$ cat src/rtl/bitcruncher_pkg.sv
// bitcruncher_pkg: definitions shared by the datapath and the control unit.
//   - Default data/address widths.
//   - Control-word bit positions (bit n of the control word is Cn).
//   - Flag bit positions inside the 4-bit {ZF, CF, OF, SF} flag vector.
//   - ALU operation encoding and the ALU select table.
//     The table is ordered from lowest to highest control bit, which is also
//     the arbitration order.
package bitcruncher_pkg;

    localparam int DEFAULT_DW = 16;
    localparam int DEFAULT_AW = 8;

    // Control word bit indices
    localparam int C_CAR_INC    = 0;
    localparam int C_CAR_LOAD   = 1;
    localparam int C_CAR_RESET  = 2;
    localparam int C_MBR_LD_MEM = 3;
    localparam int C_IR_LD      = 4;
    localparam int C_MAR_LD_MBR = 5;
    localparam int C_PC_INC     = 6;
    localparam int C_BR_LD      = 7;
    localparam int C_ACC_CLR    = 8;
    localparam int C_ADD        = 9;
    localparam int C_MAR_LD_PC  = 10;
    localparam int C_MEM_WE     = 11;
    localparam int C_MBR_LD_ACC = 12;
    localparam int C_SUB        = 13;
    localparam int C_PC_LD      = 14;
    localparam int C_MPY        = 15;
    localparam int C_DIV        = 16;
    localparam int C_SHL        = 17;
    localparam int C_SHR        = 18;
    localparam int C_AND        = 19;
    localparam int C_OR         = 20;
    localparam int C_NOT        = 21;

    // Flag vector layout: {ZF, CF, OF, SF}
    localparam int FLAG_ZF = 3;
    localparam int FLAG_CF = 2;
    localparam int FLAG_OF = 1;
    localparam int FLAG_SF = 0;

    typedef enum logic [3:0] {
        ALU_NONE,
        ALU_CLR,
        ALU_ADD,
        ALU_SUB,
        ALU_MPY,
        ALU_DIV,
        ALU_SHL,
        ALU_SHR,
        ALU_AND,
        ALU_OR,
        ALU_NOT
    } alu_op_e;

    // ALU selects in ascending control-bit order: entry 0 has highest priority.
    localparam int NUM_ALU_SEL = 9;
    localparam int ALU_SEL_BIT [NUM_ALU_SEL] = '{
        C_ADD, C_SUB, C_MPY, C_DIV, C_SHL, C_SHR, C_AND, C_OR, C_NOT
    };
    localparam alu_op_e ALU_SEL_OP [NUM_ALU_SEL] = '{
        ALU_ADD, ALU_SUB, ALU_MPY, ALU_DIV, ALU_SHL, ALU_SHR, ALU_AND, ALU_OR, ALU_NOT
    };

endpackage

$ cat src/rtl/bc_alu.sv
// bc_alu: purely combinational ALU for the bitcruncher datapath.
// Ports:
//   a         in  DW : accumulator operand (already forced to 0 by the caller if needed)
//   b         in  DW : BR operand
//   op        in     : operation select (alu_op_e)
//   result    out DW : new ACC value
//   mr_result out DW : new MR value (meaningful for MPY and DIV only)
//   flags     out 4  : {ZF, CF, OF, SF} for result
module bc_alu
    import bitcruncher_pkg::*;
#(
    parameter int DW = DEFAULT_DW
) (
    input  logic [DW-1:0]   a,
    input  logic [DW-1:0]   b,
    input  alu_op_e         op,
    output logic [DW-1:0]   result,
    output logic [DW-1:0]   mr_result,
    output logic [3:0]      flags
);

    logic [DW:0]     sum_ext;
    logic [DW:0]     diff_ext;
    logic [2*DW-1:0] prod;
    logic [DW:0]     shl_ext;
    logic [DW:0]     shr_ext;
    logic [4:0]      amt;
    logic            cf;
    logic            of;

    // One extra bit on each side of the shifter catches the last bit
    // shifted out. Amounts beyond the word width shift in zeros on both
    // the result and the carry.
    assign amt      = b[4:0];
    assign sum_ext  = {1'b0, a} + {1'b0, b};
    assign diff_ext = {1'b0, a} - {1'b0, b};
    assign prod     = (2*DW)'(a) * (2*DW)'(b);
    assign shl_ext  = {1'b0, a} << amt;
    assign shr_ext  = {a, 1'b0} >> amt;

    always_comb begin
        result    = '0;
        mr_result = '0;
        cf        = 1'b0;
        of        = 1'b0;
        case (op)
            ALU_CLR: result = '0;
            ALU_ADD: begin
                result = sum_ext[DW-1:0];
                cf     = sum_ext[DW];
                of     = (a[DW-1] == b[DW-1]) && (result[DW-1] != a[DW-1]);
            end
            ALU_SUB: begin
                result = diff_ext[DW-1:0];
                cf     = diff_ext[DW];   // borrow: a < b unsigned
                of     = (a[DW-1] != b[DW-1]) && (result[DW-1] != a[DW-1]);
            end
            ALU_MPY: begin
                result    = prod[DW-1:0];
                mr_result = prod[2*DW-1:DW];
                cf        = |prod[2*DW-1:DW];
                of        = |prod[2*DW-1:DW];
            end
            ALU_DIV: begin
                if (b == '0) begin
                    // Divide by zero: saturate the quotient, keep the dividend in MR.
                    result    = '1;
                    mr_result = a;
                    of        = 1'b1;
                end else begin
                    result    = a / b;
                    mr_result = a % b;
                end
            end
            ALU_SHL: begin
                result = shl_ext[DW-1:0];
                cf     = shl_ext[DW];
            end
            ALU_SHR: begin
                result = shr_ext[DW:1];
                cf     = shr_ext[0];
            end
            ALU_AND: result = a & b;
            ALU_OR:  result = a | b;
            ALU_NOT: result = ~b;
            default: result = '0;
        endcase

        flags          = '0;
        flags[FLAG_ZF] = (result == '0);
        flags[FLAG_CF] = cf;
        flags[FLAG_OF] = of;
        flags[FLAG_SF] = result[DW-1];
    end

endmodule

$ cat src/rtl/datapath.sv
// datapath: register-transfer datapath of the microprogrammed processor.
// Holds PC, MAR, MBR, IR, BR, ACC, MR and the registered ALU flags, and
// drives the single-port memory. One ALU operation per cycle.
// Ports:
//   clk             in  1  : clock, rising edge
//   rst_n           in  1  : asynchronous active-low reset
//   Control_Signals in  32 : control word, bit n = Cn
//   mem_rdata       in  DW : combinational memory read data for mem_addr
//   mem_addr        out AW : MAR
//   mem_wdata       out DW : MBR
//   mem_we          out 1  : C11 (memory write strobe)
//   IR_out          out 8  : IR register (opcode to the CU)
//   ALUflags        out 4  : registered {ZF, CF, OF, SF}
//   acc_out         out DW : ACC (debug)
//   pc_out          out AW : PC (debug)
module datapath
    import bitcruncher_pkg::*;
#(
    parameter int DW = DEFAULT_DW,
    parameter int AW = DEFAULT_AW
) (
    input  logic            clk,
    input  logic            rst_n,
    input  logic [31:0]     Control_Signals,
    input  logic [DW-1:0]   mem_rdata,
    output logic [AW-1:0]   mem_addr,
    output logic [DW-1:0]   mem_wdata,
    output logic            mem_we,
    output logic [7:0]      IR_out,
    output logic [3:0]      ALUflags,
    output logic [DW-1:0]   acc_out,
    output logic [AW-1:0]   pc_out
);

    logic [AW-1:0] pc_reg,    pc_next;
    logic [AW-1:0] mar_reg,   mar_next;
    logic [DW-1:0] mbr_reg,   mbr_next;
    logic [7:0]    ir_reg,    ir_next;
    logic [DW-1:0] br_reg,    br_next;
    logic [DW-1:0] acc_reg,   acc_next;
    logic [DW-1:0] mr_reg,    mr_next;
    logic [3:0]    flags_reg, flags_next;

    logic [NUM_ALU_SEL-1:0] alu_sel;
    alu_op_e                alu_op;
    logic [DW-1:0]          alu_a;
    logic [DW-1:0]          alu_result;
    logic [DW-1:0]          alu_mr;
    logic [3:0]             alu_flags;

    // Bits with no consumer inside this block: CAR controls belong to the CU,
    // C22-C31 are spare, and MR has no output port.
    logic unused_bits;
    assign unused_bits = ^{Control_Signals[31:C_NOT+1],
                           Control_Signals[C_CAR_RESET:C_CAR_INC], mr_reg};

    generate
        for (genvar gi = 0; gi < NUM_ALU_SEL; gi++) begin : g_alu_sel
            assign alu_sel[gi] = Control_Signals[ALU_SEL_BIT[gi]];
        end
    endgenerate

    // Lowest-numbered ALU select wins: scan downward so the last hit is the lowest.
    // C8 on its own clears ACC through the ALU so the flags follow the zero result.
    always_comb begin
        alu_op = ALU_NONE;
        for (int i = NUM_ALU_SEL - 1; i >= 0; i--) begin
            if (alu_sel[i]) begin
                alu_op = ALU_SEL_OP[i];
            end
        end
        if ((alu_op == ALU_NONE) && Control_Signals[C_ACC_CLR]) begin
            alu_op = ALU_CLR;
        end
    end

    assign alu_a = Control_Signals[C_ACC_CLR] ? '0 : acc_reg;

    bc_alu #(
        .DW        (DW)
    ) u_alu (
        .a         (alu_a),
        .b         (br_reg),
        .op        (alu_op),
        .result    (alu_result),
        .mr_result (alu_mr),
        .flags     (alu_flags)
    );

    // Every transfer reads pre-edge register values.
    always_comb begin
        mbr_next = mbr_reg;
        if (Control_Signals[C_MBR_LD_MEM]) begin
            mbr_next = mem_rdata;
        end else if (Control_Signals[C_MBR_LD_ACC]) begin
            mbr_next = acc_reg;
        end

        ir_next = Control_Signals[C_IR_LD] ? mbr_reg[DW-1 -: 8] : ir_reg;

        mar_next = mar_reg;
        if (Control_Signals[C_MAR_LD_MBR]) begin
            mar_next = mbr_reg[AW-1:0];
        end else if (Control_Signals[C_MAR_LD_PC]) begin
            mar_next = pc_reg;
        end

        pc_next = pc_reg;
        if (Control_Signals[C_PC_LD]) begin
            pc_next = mbr_reg[AW-1:0];
        end else if (Control_Signals[C_PC_INC]) begin
            pc_next = pc_reg + AW'(1);
        end

        br_next = Control_Signals[C_BR_LD] ? mbr_reg : br_reg;

        acc_next   = acc_reg;
        flags_next = flags_reg;
        mr_next    = mr_reg;
        if (alu_op != ALU_NONE) begin
            acc_next   = alu_result;
            flags_next = alu_flags;
            if ((alu_op == ALU_MPY) || (alu_op == ALU_DIV)) begin
                mr_next = alu_mr;
            end
        end
    end

    always_ff @(posedge clk or negedge rst_n) begin
        if (!rst_n) begin
            pc_reg    <= '0;
            mar_reg   <= '0;
            mbr_reg   <= '0;
            ir_reg    <= '0;
            br_reg    <= '0;
            acc_reg   <= '0;
            mr_reg    <= '0;
            flags_reg <= '0;
        end else begin
            pc_reg    <= pc_next;
            mar_reg   <= mar_next;
            mbr_reg   <= mbr_next;
            ir_reg    <= ir_next;
            br_reg    <= br_next;
            acc_reg   <= acc_next;
            mr_reg    <= mr_next;
            flags_reg <= flags_next;
        end
    end

    assign mem_addr  = mar_reg;
    assign mem_wdata = mbr_reg;
    assign mem_we    = Control_Signals[C_MEM_WE];
    assign IR_out    = ir_reg;
    assign ALUflags  = flags_reg;
    assign acc_out   = acc_reg;
    assign pc_out    = pc_reg;

endmodule

$ cat config.mk
export PLATFORM = ihp-sg13g2
export DESIGN_NAME = datapath
export DESIGN_NICKNAME = d
export VERILOG_FILES = /design/src/rtl/bitcruncher_pkg.sv /design/src/rtl/bc_alu.sv /design/src/rtl/datapath.sv
export SDC_FILE = /design/constraint.sdc
export NUM_CORES = 1
export LEC_CHECK = 0
export BUFFER_PORTS_ARGS = -buffer_cell sg13g2_buf_2
export CAP_MARGIN = 40
export CORE_MARGIN = 25
export CORE_UTILIZATION = 66
export CTS_CLUSTER_DIAMETER = 150
export DETAILED_ROUTE_END_ITERATION = 12
export GPL_TIMING_DRIVEN = 1
export HOLD_SLACK_MARGIN = 0.05
export PLACE_DENSITY = 0.87
export SLEW_MARGIN = 5
export SYNTH_ARGS = -nofsm -noshare
export SYNTH_HDL_FRONTEND = slang
export SYNTH_SLANG_ARGS = --single-unit
export TNS_END_PERCENT = 50
$ cat constraint.sdc
create_clock -name clk -period 19.4 [get_ports clk]
set_input_delay 0.97 -clock clk [delete_from_list [all_inputs] [get_ports clk]]
set_output_delay 0.97 -clock clk [all_outputs]
set_load 0.01 [all_outputs]
-- After elaboration in Yosys (flattened, before gate mapping)
Index checks and enable logic that the tools add are counted.
- add/sub/neg operators: 3
- multiply operators: 1
- div/mod/pow operators: 1
- magnitude comparators: 0
- equality and inequality tests: 13
- shifts and indexed selects: 2
- multiplexer cells: 22
- bitwise gates (word level): 3
- reductions and logical operators: 11
- operators with widths (operator ; count):
    $pmux W16 S9 ; 1
    $mux W16 ; 4
    $mux W4 ; 10
    $logic_not A16 Y1 ; 2
    $mul A16 B16 Y32 ; 1
    $mux W8 ; 4
    $add A16 B16 Y17 ; 1
    $shl A16 B5 Y17 ; 1
    $shr A17 B5 Y17 ; 1
    $sub A16 B16 Y17 ; 1
    $and A16 B16 Y16 ; 1
    $div A16 B16 Y16 ; 1
    $eq A4 B3 Y1 const B ; 4
    $not A16 Y16 ; 1
    $or A16 B16 Y16 ; 1
    $reduce_or A16 Y1 ; 1
    $eq A4 B4 Y1 const B ; 3
    $add A8 B1 Y8 const B ; 1
    $eq A4 B2 Y1 const B ; 2
    $reduce_bool A2 Y1 ; 3
    $pmux W1 S5 ; 1
    $logic_not A4 Y1 ; 1
    $pmux W1 S4 ; 1
    $reduce_bool A4 Y1 ; 1
    other kinds (4) ; 8
- bits in registers: 76
- latch bits: 0
- memory bits (writable): 0
- ROM bits: 0
- input bits: 50
- output and inout bits: 61
- word-level logic and storage cells: 63
- memories kept: 0

-- Depth between registers and ports, before layout
Gate-level depths: netlist of the first run.
- depth in word-level cells: 15
- gate-level depth with buffers: 134
- gate-level depth less buffers: 80

-- Modules after synthesis
From an unflattened synthesis of the first run, not the netlist that was laid out.
- cells, all modules: 4960
- area, all modules: 54488.2 sq um
- modules (own cells, without submodules) (module ; instances ; cells each ; area each (sq um) ; sequential area each (sq um)):
    bc_alu ; 1 ; 4654 ; 48302.9 ; 0.0
    datapath ; 1 ; 306 ; 6185.3 ; 3723.1

-- Worst setup path before layout of the first run
Ideal clock, no wire load.
- kind: input-to-reg
- from: input Control_Signals[8]
- to: register flags_reg[3], in the netlist ALUflags[3]
- library setup time: 0.117 ns
- data arrival time: 14.451 ns
- data required time: 19.283 ns
- path slack: 4.833 ns
- stages on the path: 127
- buffers on the path: 47
- cell sequence: buf_8 nand2b_1 buf_2 a21oi_1 and2_1 buf_2 a221oi_1 buf_2 nor2_1 buf_4 and4_1 buf_2 or4_1 buf_1 nand3_1 buf_4 a221oi_1 buf_8 [91 not listed] a221oi_1 buf_4 nor4_1 nor3_2 a221oi_1 or2_1 buf_8 nor3_1 mux2_1 a221oi_1 nand3_1 a21o_1 nand4_1 nand4_1 a21o_1 nand4_1 a21o_2 a21o_1
- word-level cells in the longest chain between the ends: 5
- elaborated cells between the ends (all ways): 24
- those cells by class: 2 x add/sub; 1 x mul; 1 x div; 9 x eq/ne; 2 x shift; 4 x mux; 2 x bitwise; 3 x reduce/logical
- ends and longest elaborated chain (what ; line ; RTL):
    from (decl) ; datapath.sv:24 ; input logic [31:0] Control_Signals,
    $mux W16 or $logic_and A1 B1 Y1 (tied branches) ; datapath.sv:77, datapath.sv:72 ;
    $div A16 B16 Y16 or $mux W4 (tied branches) ; bc_alu.sv:71, datapath.sv:72 ;
    $mux W16, or another cell as far along ; bc_alu.sv:65 ; if (b == '0) begin
    $pmux W16 S9 ; bc_alu.sv:46 ; case (op)
    $logic_not A16 Y1 ; bc_alu.sv:90 ; flags[FLAG_ZF] = (result == '0);
    to (signal assigned) ; datapath.sv:147 ; flags_reg <= flags_next;
    to (decl) ; datapath.sv:42 ; logic [3:0] flags_reg, flags_next;
Parallel ways exist; a longest one is shown, timed or not.
A chain may end at the register's enable or synchronous reset.

-- Worst setup path after layout of the first run
Same ends and word-level chain as after synthesis.

==> results of run 1 <==
-- kinds of logic (layout without fill, tap and decap cells) --
group / count (synthesis) / count (layout) / share of synthesized area
xor gates and xnor gates: 609 / 609 / 0.168
and+or+nand+nor: 2234 / 2234 / 0.363
DFF: 75 / 75 / 0.0698
AOI/OAI and AO/OA: 1255 / 1255 / 0.244
muxes: 75 / 75 / 0.0285
buffers and inverters: 740 / 662 / 0.127
-- power by group through the flow --
stage / combinational [uW] / clock, uW / sequential, uW
5_1_grt: 2960 / 191 / 299
6_report: 2730 / 187 / 297
3_5_place_dp: 2620 / 0 / 295
4_1_cts: 2640 / 184 / 295
3_3_place_gp: 2540 / 0 / 295
2_1_floorplan: 2250 / 0 / 276
-- worst max-delay path: cells and delay by family --
kind	cells	cell delay, ps
AND/OR/NAND/NOR	41	7870
AO/OA/AOI/OAI	34	6520
buffers and inverters	12	2090
XOR/XNOR	3	670
multiplexers	2	380
-- cell type report --
cell class | count | area share
inverter | 100 | 0.0107
sequential | 75 | 0.0713
clock inverter | 5 | 0.000528
multi-input combinational | 4173 | 0.822
timing repair buffer | 540 | 0.0804
clock buffer | 17 | 0.0150
-- cells in the mapped netlist (4+ instances only) --
cell type / number / area [um2]
nand4_1: 78 / 849
a21o_2: 4 / 58.1
buf_2: 138 / 1250
and2_1: 138 / 1250
nor3_1: 123 / 1120
a21o_1: 125 / 1590
or3_1: 27 / 343
dfrbpq_1: 75 / 3670
nand2_2: 4 / 43.5
or2_1: 90 / 816
nor3_2: 7 / 114
xor2_1: 122 / 1770
inv_1: 95 / 517
mux4_1: 7 / 267
nor2_1: 505 / 3670
buf_1: 385 / 2790
nor2b_1: 74 / 671
and3_1: 48 / 610
nor4_2: 20 / 435
or4_1: 23 / 334
buf_8: 32 / 755
nand2_1: 776 / 5630
a22oi_1: 82 / 890
nand3_1: 148 / 1340
xnor2_1: 487 / 7070
a221oi_1: 135 / 1960
inv_2: 5 / 36.3
nand3b_1: 19 / 241
a21oi_1: 350 / 3180
mux2_1: 68 / 1230
a21oi_2: 15 / 218
nor2_2: 9 / 98.0
o21ai_1: 544 / 4940
nand2b_1: 67 / 608
nor4_1: 47 / 512
buf_4: 82 / 1190
and4_1: 28 / 406
-- metal layers --
| layer | wire (um) | vias to the layer above |
|---|---|---|
| Metal1 | - | 16700 |
| Metal2 | 56700 | 16100 |
| Metal3 | 60700 | 3282 |
| Metal4 | 25400 | 284 |
| Metal5 | 2900 | - |
-- through the flow --
stage           util  std cells  worst slack [ps]  setup TNS (ps)  instance area (um2)
2_1_floorplan      -       4988              4830               0                52700
3_3_place_gp   0.639       4850               761               0                50300
3_5_place_dp   0.639       4850               168               0                50300
4_1_cts        0.649       4872               339               0                51100
5_1_grt        0.654       4910             -61.7           -74.7                51500
6_report       0.654       4910               976               0                51500
-- final timing paths --
check,startpoint,to,slack [ps],cells past startpoint
worst min register to register,IR_out[2]$_DFFE_PN0P_,IR_out[2]$_DFFE_PN0P_,320,1
worst min-delay path,IR_out[2]$_DFFE_PN0P_,IR_out[2]$_DFFE_PN0P_,320,1
worst max-delay path,Control_Signals[8],ALUflags[3]$_DFFE_PN0P_,980,92
max in group asynchronous,rst_n,acc_out[6]$_DFFE_PN0P_,17420,5
worst max register to register,br_reg[13]$_DFFE_PN0P_,ALUflags[3]$_DFFE_PN0P_,1170,91
min in group asynchronous,rst_n,mem_addr[2]$_DFFE_PN0P_,950,1
-- timing repair --
action,in CTS,in global routing
endpoints found under the setup margin,0,3
gates resized for setup,0,7
setup buffers,0,38
==> results.txt, run 1 <==
The first detailed-routing pass took 5 iterations. The most numerous cell type found on the critical path is nand4_1. In this run the deepest clock path goes through 2 buffers. The part of the total power dissipated in combinational logic came out at 0.850.

Clock-pin slew was measured on the worst setup and hold paths at 20 ps. The congestion estimate from routability-driven global placement came to 0.667. The pin count of the biggest net entering global routing is 17, and the fraction of the cycle the final worst path needs is 0.950. The relative area change from synthesis to final layout came out at -2.17%. The Metal3 routing resource usage after global routing was 0.246; the sequential fraction of design power was 0.092.

Sequential cell area: 3670 um2. The logs give 0.778 for the worst slew margin relative to its limit and 4 for the maximum level of the CTS H-tree. The final critical-path required period was 18420 ps; the number of endpoints with negative hold slack in the final report was 0. The internal portion of the total power is 1410 uW. The analysis attributes to cell leakage a power of 1.95 uW. The run gives 1 as the total of warnings raised by yosys.

The starting utilization of the core area is 0.668, and the antenna diode count is 0. The clock arrives with 18.9 ps of skew. The per-instance average area after synthesis was 10.6 um2.

The maximum fanout encountered on the critical timing path is 8. The worst-margin pin slew came out at 556 ps. Based on the critical path, the design can be clocked at up to 54.3 MHz. The commonest non-fill, non-tap cell in the layout is nand2_1. For this design, the slowest cell found on the critical path is a221oi_1. The share of final-layout standard cells stronger than drive strength 1 was 0.0405. The run gives 0 as the number of setup violations in the final report. The checks that failed: fanout limit. After synthesis the cells add up to 52700 um2.

The first global-routing pass estimated 219 mm of wire. In this run the remaining antenna-violating nets after routing total 0. The tools report the violation count after the first detailed-route iteration as 4300. The tools report the net total in the final layout as 4957. The top cell types in the final layout, fill and taps aside, are nand2_1, o21ai_1, nor2_1, xnor2_1, buf_1.

The run gives 4988 as the post-synthesis instance total. For the worst setup path, the data required time is 19490 ps. The number of max-cap violations was 0; the routed length per instance was 29.7 um. The number of max-fanout violations in the final report was 1. The die covers 111000 um2. The tools report the count of pins over their slew limit as 0. In this run the most used layer during global routing was Metal2. The routed design has 146 mm of wire. The horizontal die dimension came out at 332 um. Type of the setup path with the least slack: in -> reg. The tools report the Metal4 usage in global routing as 0.0421. The cell sitting at the root of the clock tree is a buf_16. For this run, design rule violations remaining after detail routing come to 0. The global-route total usage across every layer is 0.163.

The Metal2 track utilization from global routing was 0.374. The worst hold path belongs to the class reg -> reg. Clock tree synthesis found a total of 75 sinks.

The die is 332 um tall. VDD sags by at most 2.02 mV. In this design, the stage delay of the slowest critical-path cell is 350 ps. TritonCTS built the clock tree. The flow ran to the end, but the final reports show violations.

In the final layout, the multi-input gates occupy 42300 um2. The total of buffers placed on input and output ports came out at 95. In this run the count of I/O pins placed on the die edge is 111. The run gives 0.0698 as the register area share after synthesis.

For the endpoint arrival time on the critical path, the log shows 18520 ps. The tools report the startpoint class of the critical path as an input port. The run gives 118 mm as the detailed placer's ending HPWL. Row generation in the floorplan step produced 74 rows. Clock latency on the worst-skew pair, taken at its later pin, is 230 ps.

The initial antenna violation count is 0. Counting the fill cells in the layout gives 4272. Global routing finished with a remaining overflow of 0.

Final hold analysis gives a worst-case slack of 322 ps. After clock tree synthesis, the flow added hold-fix buffers numbering 0. The run gives 36300 as the overall via count from detail_route. Power spread over the standard cell area amounts to 62.4 nW/um2. The fraction of power spent switching nets was 0.562.

The number of clock buffers added by TritonCTS is 17. The clock power share is 0.058. Via count of the first global-routing pass: 31800. The worst setup path is captured at a flip-flop. Among all flip-flop cells after synthesis, the most frequent one is dfrbpq_1. The total area inside the core boundary comes to 78800 um2. The design received a total of 0 well taps at floorplan. The number of distinct library cell variants in the gate-level netlist after synthesis is 41, and the power after layout is 3220 uW.

Synthesis inferred 75 register bits. The analysis attributes to net switching a power of 1810 uW. The net count after synthesis is 5038, and the average vias per placed instance is 7.40.
Power figures use the tool's default switching activity.
==> inputs of run 2 (changes only) <==
--- a/config.mk
+++ b/config.mk
@@ -5,6 +5,7 @@
 export SDC_FILE = /design/constraint.sdc
 export NUM_CORES = 1
 export LEC_CHECK = 0
+export ABC_AREA = 1
 export BUFFER_PORTS_ARGS = -buffer_cell sg13g2_buf_2
 export CAP_MARGIN = 40
 export CORE_MARGIN = 25
@@ -13,7 +14,7 @@
 export DETAILED_ROUTE_END_ITERATION = 12
 export GPL_TIMING_DRIVEN = 1
 export HOLD_SLACK_MARGIN = 0.05
-export PLACE_DENSITY = 0.87
+export PLACE_DENSITY = 0.88
 export SLEW_MARGIN = 5
 export SYNTH_ARGS = -nofsm -noshare
 export SYNTH_HDL_FRONTEND = slang
==> constraint.sdc (replaced) <==
create_clock -name clk -period 19.4 [get_ports clk]
set_input_delay 2.91 -clock clk [delete_from_list [all_inputs] [get_ports clk]]
set_output_delay 2.91 -clock clk [all_outputs]
set_load 0.01 [all_outputs]
==> run 2 against run 1 <==
  * The run still ends with fanout limit unresolved
  * Clock power down 4%
  * Maximum frequency rose by 1.1%
  * Register-to-register slack improved by 1900 ps
  * Global-route usage decreased by 1.9 points
  * Worst hold slack lost 19 ps
  * Clock skew is 7.1 ps lower
  * Final cell count fell by 23%
  * Flip-flop and latch count unchanged
  * Cell area is 25% lower
  * Non-clock buffer count is 225 lower
==> results.txt, run 2 <==
Wire length of the first global-routing pass: 145 mm (-34%). Count of pins over their slew limit: 0 (unchanged). The startpoint class of the critical path is an input port. The worst voltage drop across the vdd grid was 2.92 mV (+45%); the total wire length after detailed routing was 97.5 mm (-33%). Among all cell types in the netlist, the one instantiated most often is nand2_1.

For the antenna diode count, the log shows 0 (unchanged). The DRC violations left was 0 (unchanged). The worst-case clock skew came out at 11.8 ps (-7.13 ps). The tools report the global-route total usage across every layer as 0.144 (-0.0191). The run gives 2410 uW (-25%) as the power after layout. The run gives 303 ps (-19.0 ps) as the worst hold slack. The primary flip-flop cell chosen by synthesis mapping is dfrbpq_1. For the net count after synthesis, the log shows 3652 (-28%). The worst-margin pin slew came out at 449 ps (-107 ps).

The tools report the number of endpoints with negative hold slack in the final report as 0 (unchanged). From synthesis to final layout, the design area changed by -0.272%. STA classifies the critical path endpoint as a flip-flop. By area the synthesized netlist is led by xor2_1, nand2_1, nor2_1, dfrbpq_1, xnor2_1. The tools report the sequential fraction of design power as 0.118 (+0.026). The routed length per instance came out at 25.8 um (-13%). The first element of the critical path is Control_Signals[8]. For the violation count after the first detailed-route iteration, the log shows 2362 (-45%). The tools report the total of warnings raised by yosys as 1 (unchanged). The average vias per placed instance is 6.39 (-14%), and the total CTS buffers is 17 (unchanged). The die area was 85400 um2 (-23%); the maximum clock rate was 54.9 MHz (+1.1%). The number of setup violations in the final report is 0 (unchanged), and the horizontal die dimension is 292 um (-12%).

The checks that failed: fanout limit. The part of the total power dissipated in combinational logic is 0.807 (-0.043), and the number of instances in the placed design is 3722 (-23%). The run gives 38700 um2 (-27%) as the netlist area before placement. The register bit count reported by yosys is 75 (unchanged). The tools report the post-synthesis instance total as 3602 (-28%). The area occupied by multi-input gates was 29700 um2 (-30%).

The maximum level of the CTS H-tree was 4 (unchanged). The net total in the final layout was 3818 (-23%). The per-instance average area after synthesis is 10.7 um2 (+1.8%), and the endpoint arrival time on the critical path is 18400 ps (-120 ps). The clock input transition at the sequential cells of the worst setup and hold paths is 30 ps (about the same), and the clock latency of the later-clocked register in the worst-skew pair is 300 ps (+70 ps).

The logs give 1.36 uW (-30%) for the static leakage power and 19580 ps (+90 ps) for the endpoint required time on the critical path. The most numerous cell on the critical path is nand2_2. The number of max-fanout violations in the final report was 1 (unchanged). The power density over cell area is 62.4 nW/um2 (-0.10%), and the number of well taps is 0 (unchanged). The logs give 1140 uW (-19%) for the total internal power and 63 (-15%) for the row count. The run finished, with violations left. Type of the setup path with the least slack: in -> reg. The logs give 0.671 (+0.0177) for the core utilization of the finished layout and 1260 uW (-30%) for the switching power summed over all nets. The vertical die dimension is 292 um (-12%).

The run gives 0.075 (+0.017) as the clock power share. The tools report the number of ports placed on the die boundary as 111 (unchanged). Critical hold path startpoint: mem_addr[0]$_DFFE_PN0P_.

The final critical-path required period is 18220 ps (-202 ps). The sequential cell area was 3670 um2 (unchanged). The register area share after synthesis was 0.0949 (+0.0252). The pre-CTS setup slack is 184 ps (+16.3 ps), and the maximum count of clock buffers along a single path is 2 (unchanged). Critical register-to-register path startpoint: br_reg[14]$_DFFE_PN0P_.

The detailed placer's ending HPWL was 80.8 mm (-32%). The peak per-stage delay on the critical path is 200 ps (-150 ps). The slowest stage cell on the critical path was inv_1. The overall via count from detail_route was 24100 (-34%). The logs give 0 (unchanged) for the count of hold buffers inserted by post-cts repair and 57500 um2 (-27%) for the core box area. The top cell types in the final layout, fill and taps aside, are nand2_1, nor2_1, xor2_1, inv_1, a21oi_1.

The number of max-cap violations came out at 0 (unchanged). The fraction of power spent switching nets works out to 0.524 (-0.0379). The number of nets with antenna violations after detailed routing is 0 (unchanged), and the share of final-layout standard cells stronger than drive strength 1 is 0.110 (+0.0693).

The total of buffers placed on input and output ports was 95 (unchanged); the pin count of the biggest net entering global routing was 17 (unchanged). The run gives 0.673 (+0.00500) as the starting utilization of the core area. Leaving out fill and tap cells, the most frequent cell in the layout is nand2_1. The via count of the first global-routing pass was 21700 (-32%).

Buffer type at the clock tree root: buf_8. The logs give 0.667 (about the same) for the last weighted congestion value of the routability-driven placer and 3178 (-26%) for the total of fill cells in the finished design. The tools report the setup slack of the critical path after layout as 1180 ps (+202 ps). TritonCTS built the clock tree. For the total grt overflow, the log shows 0 (unchanged).

The initial antenna violation count came out at 0 (unchanged). By count the netlist is led by nand2_1, nor2_1, xor2_1. The path class of the lowest-slack min-delay path was reg -> reg. The number of distinct library cell variants in the gate-level netlist after synthesis was 42 (+2.4%). The area share of the leading cell type in the synthesized netlist works out to 0.119 (-0.0154). The worst slew margin relative to its limit was 0.821 (+0.0427).

Cell taking the most area after synthesis: xor2_1. The logs give 3771 (-23%) for the final cell count without fillers and 5 (unchanged) for the number of search-and-repair iterations in the first detailed-routing pass. The maximum fanout encountered on the critical timing path was 8 (unchanged). Number of clock sinks: 75 (unchanged). The fraction of the cycle the final worst path needs was 0.939 (-0.0104).
## run 2: cell types whose count changed in the layout (fill, tap and decap cells not counted), sizes merged, moves of 111 or more
cell	before	now
a221oi	135	24
buf	557	332
inv	105	318
nor2	514	625
o21ai	544	203
xnor2	487	237
xor2	122	317
## run 2: logic make-up (layout without fill, tap and decap cells)
| family | count (synthesis) | after routing | synth area share |
|---|---|---|---|
| xor gates and xnor gates | 554 | 554 | 0.208 |
| muxes | 16 | 16 | 0.00755 |
| DFF | 75 | 75 | 0.0949 |
| AOI/OAI and AO/OA | 598 | 598 | 0.152 |
| buffers and inverters | 481 | 650 | 0.138 |
| and+or+nand+nor | 1878 | 1878 | 0.400 |
## run 2: final timing paths
| check | to | slack, ps | cells after the start |
|---|---|---|---|
| worst max-delay path | ALUflags[3]$_DFFE_PN0P_ | 1180 | 188 |
| worst min-delay path | mem_addr[0]$_DFFE_PN0P_ | 300 | 2 |
| worst max register to register | ALUflags[3]$_DFFE_PN0P_ | 3050 | 187 |
| worst min register to register | mem_addr[0]$_DFFE_PN0P_ | 300 | 2 |
| max in group asynchronous | br_reg[14]$_DFFE_PN0P_ | 15850 | 4 |
| min in group asynchronous | mem_addr[4]$_DFFE_PN0P_ | 2870 | 1 |
## run 2: worst max-delay path: cells and delay by family
kind / cells / cell delay [ps]
xor gates and xnor gates: 3 / 430
buffers and inverters: 22 / 2470
AOI/OAI and AO/OA: 11 / 1180
and+or+nand+nor: 152 / 11410
## run 2: per-layer routing
layer | track usage | part of all wire | vias up | wire, um
Metal1 | - | - | 11800 | -
Metal2 | 0.336 | 0.43 | 10500 | 42200
Metal3 | 0.220 | 0.41 | 1680 | 39800
Metal4 | 0.0284 | 0.14 | 146 | 13800
Metal5 | 0.00508 | 0.017 | - | 1680
## run 2: power by group through the flow
stage          Combinational, uW  Clock (uW)  Sequential, uW
2_1_floorplan               1620           0             276
3_3_place_gp                1820           0             283
3_5_place_dp                1870           0             284
4_1_cts                     1880         180             283
5_1_grt                     2110         186             287
6_report                    1940         180             284
## run 2: final cells by class
type | count | area share
timing repair buffer | 315 | 0.0661
multi-input combinational | 3046 | 0.770
clock inverter | 5 | 0.000705
clock buffer | 17 | 0.0194
sequential | 75 | 0.0952
inverter | 313 | 0.0487
## run 2: per-stage QoR
step           area [um2]  TNS [ps]
3_5_place_dp        37500         0
6_report            38600         0
3_3_place_gp        37500         0
5_1_grt             38600      -252
2_1_floorplan       38700         0
4_1_cts             38300         0
## run 2: what timing repair did
action                                  CTS  global route
resized for setup                         0            16
setup buffers                             0            27
endpoints found under the setup margin    0             3
==> inputs of run 3 (changes only) <==
==> constraint.sdc (replaced) <==
create_clock -name clk -period 22.6 [get_ports clk]
set_input_delay 3.39 -clock clk [delete_from_list [all_inputs] [get_ports clk]]
set_output_delay 3.39 -clock clk [all_outputs]
set_load 0.01 [all_outputs]
==> run 3 against run 2 <==
  * Flip-flop and latch count unchanged
  * Worst setup slack improved by 390 ps
  * Highest routed layer unchanged
  * The flow still finishes with violations (fanout limit)
  * Non-clock buffer count decreased by 37
  * Sequential share of layout area increased by 0.095 points
  * Core utilization decreased by 0.67 points
  * Critical endpoint unchanged
==> results.txt, run 3 (synthesis results as in run 2) <==
The run gives 3178 (unchanged) as the total of fill cells in the finished design. The via count of the first global-routing pass came out at 22400 (+3.0%). The run gives 38200 um2 (-0.99%) as the post-layout instance area. The run finished, with violations left.

Number of cells traversed by the worst hold path: 2 (unchanged). The tools report the count of hold buffers inserted by post-cts repair as 0 (unchanged). The initial antenna violation count was 0 (unchanged); the routed length per instance was 25.9 um (+0.14%).

The fraction of the cycle the final worst path needs came out at 0.931. Following the worst setup path forward leads to its endpoint at ALUflags[3]$_DFFE_PN0P_. The number of instances in the placed design came out at 3712 (-0.27%).

For the clock power share, the log shows 0.075 (about the same). Aggregate negative setup slack: 0 ps (unchanged). Among all stages on the critical path, the largest delay is contributed by nor2_1. The maximum fanout encountered on the critical timing path is 8 (unchanged). The final critical-path required period is 21030 ps, and the number of max-fanout violations in the final report is 1 (unchanged). The fraction of power spent switching nets works out to 0.525 (+0.000938).

For the starting utilization of the core area, the log shows 0.673 (unchanged). The average vias per placed instance was 6.43 (+0.49%); the instance area after placement was 37400 um2 (-0.28%). The core box area is 57500 um2 (unchanged). TritonCTS built the clock tree.

Relative to the synthesized area, the layout overhead comes to -1.26%. The most numerous cell on the critical path was nand2_2. The number of search-and-repair iterations in the first detailed-routing pass was 5 (unchanged); the overall via count from detail_route was 24000 (-0.49%). The part of the total power dissipated in combinational logic is 0.805 (-0.002). The count of pins over their slew limit is 0 (unchanged). The clock latency of the later-clocked register in the worst-skew pair was 290 ps (about the same). The tools report the core utilization of the finished layout as 0.665 (-0.00666). The worst slew margin relative to its limit was 0.777 (-0.0436).

The logs give 0 (unchanged) for the number of nets with antenna violations after detailed routing and 147 mm (+1.3%) for the wire length of the first global-routing pass. The number of endpoints with negative hold slack in the final report was 0 (unchanged). Clock input transition at the sequential cells of the worst setup and hold paths: 30 ps (about the same). Endpoint of the worst register-to-register path: ALUflags[3]$_DFFE_PN0P_.

For the endpoint arrival time on the critical path, the log shows 21210 ps (+2810 ps). The first element of the critical path is Control_Signals[8]. STA classifies the critical path startpoint as an input port. Setup repair after global routing left no endpoint under its margin. For the number of ports placed on the die boundary, the log shows 111 (unchanged). The final cell count without fillers is 3734 (-0.98%). The type of the setup path with the least slack is in -> reg. The horizontal die dimension was 292 um (unchanged). The row count is 63 (unchanged), and the detailed placer's ending HPWL is 81.0 mm (+0.29%). The number of well taps is 0 (unchanged). The final reports fail on fanout limit. The critical register-to-register path startpoint was br_reg[12]$_DFFE_PN0P_. The logs give 2 (unchanged) for the maximum count of clock buffers along a single path and 85400 um2 (unchanged) for the die area.

The sequential fraction of design power is 0.120 (+0.002), and the static leakage power is 1.38 uW (+1.6%). The power density over cell area came out at 53.3 nW/um2 (-15%). The peak per-stage delay on the critical path came out at 320 ps (+120 ps). In this run the clock root is driven by a buf_8.

The violation count after the first detailed-route iteration is 2317 (-1.9%). The worst hold slack is 302 ps (-1.44 ps), and the number of setup violations in the final report is 0 (unchanged). Switching power summed over all nets: 1070 uW (-15%). The global-route total usage across every layer was 0.145 (+0.00104). The tools report the total grt overflow as 0 (unchanged). The maximum clock rate was 47.5 MHz.

The last weighted congestion value of the routability-driven placer is 0.681 (+2.1%). The tools report the pin count of the biggest net entering global routing as 17 (unchanged). For the number of max-cap violations, the log shows 0 (unchanged).

Number of buffers added for setup after CTS: 0 (unchanged). Leaving out fill and tap cells, the most frequent cells in the layout are nand2_1, nor2_1, xor2_1, inv_1, a21oi_1. The total CTS buffers is 17 (unchanged). The sequential cell area came out at 3670 um2 (unchanged). The total internal power is 967 uW (-16%).

The library cell used most frequently in the layout, excluding fill and tap cells, is nand2_1. The setup slack of the worst register-to-register path is 4240 ps (+1190 ps). The worst-margin pin slew is 558 ps (+109 ps), and the worst voltage drop across the vdd grid is 2.76 mV (-5.6%).

Total wire length after detailed routing: 96.6 mm (-0.84%). The tools report the worst-case clock skew as 2.90 ps (-8.91 ps). The run gives 4 (unchanged) as the maximum level of the CTS H-tree. The worst hold path belongs to the class reg -> reg.

The net total in the final layout was 3781 (-0.97%); the share of final-layout standard cells stronger than drive strength 1 was 0.104 (-0.00588). The endpoint required time on the critical path is 22770 ps (+3190 ps), and the logic depth of the worst register-to-register path is 173 (-7.5%). The DRC violations left was 0 (unchanged); the area occupied by multi-input gates was 29700 um2 (about the same). The tools report the critical path endpoint category as a flip-flop.

The vertical die dimension was 292 um (unchanged). The tools report the number of gates resized after CTS as 0 (unchanged). The antenna diode count was 0 (unchanged). The number of clock sinks was 75 (unchanged); the total of buffers placed on input and output ports was 95 (unchanged).
==> run 3: worst min-delay path by stage <==
stage	to	startpoint	slack, ps
global route	mem_addr[3]$_DFFE_PN0P_	mem_addr[3]$_DFFE_PN0P_	320
floorplan	mem_addr[0]$_DFFE_PN0P_	mem_addr[0]$_DFFE_PN0P_	300
detailed placement	ALUflags[3]$_DFFE_PN0P_	ALUflags[3]$_DFFE_PN0P_	300
CTS	mem_addr[0]$_DFFE_PN0P_	mem_addr[0]$_DFFE_PN0P_	310
finish	mem_addr[0]$_DFFE_PN0P_	mem_addr[0]$_DFFE_PN0P_	300
global placement	ALUflags[3]$_DFFE_PN0P_	ALUflags[3]$_DFFE_PN0P_	290
==> run 3: power groups by stage <==
| stage | combinational [uW] | sequential [uW] | clock (uW) |
|---|---|---|---|
| 4_1_cts | 1600 | 244 | 153 |
| 3_3_place_gp | 1550 | 244 | 0 |
| 3_5_place_dp | 1590 | 245 | 0 |
| 5_1_grt | 1790 | 247 | 159 |
| 2_1_floorplan | 1390 | 237 | 0 |
| 6_report | 1640 | 245 | 153 |
==> run 3: routing by layer <==
layer / track usage / wire length [um]
Metal4: 0.0282 / 13300
Metal5: 0.00496 / 1910
Metal3: 0.225 / 39800
Metal2: 0.334 / 41700
==> run 3: cell type report <==
type                            instances  share of cell area
Clock inverter                          5            0.000712
Clock buffer                           17              0.0196
Inverter                              313              0.0492
Multi-Input combinational cell       3046               0.777
Timing Repair Buffer                  278              0.0573
Sequential cell                        75              0.0961
==> run 3: metrics by stage <==
stage | worst slack (ps) | total power (uW)
2_1_floorplan | 6630 | 1630
3_3_place_gp | 2080 | 1790
3_5_place_dp | 1560 | 1830
4_1_cts | 1750 | 2000
5_1_grt | 27.7 | 2200
6_report | 1570 | 2040
==> run 3: critical path, delay by kind of cell <==
kind | cells | cell delay [ps]
AO/OA/AOI/OAI | 17 | 2300
AND/OR/NAND/NOR | 131 | 11430
buffers and inverters | 26 | 4060
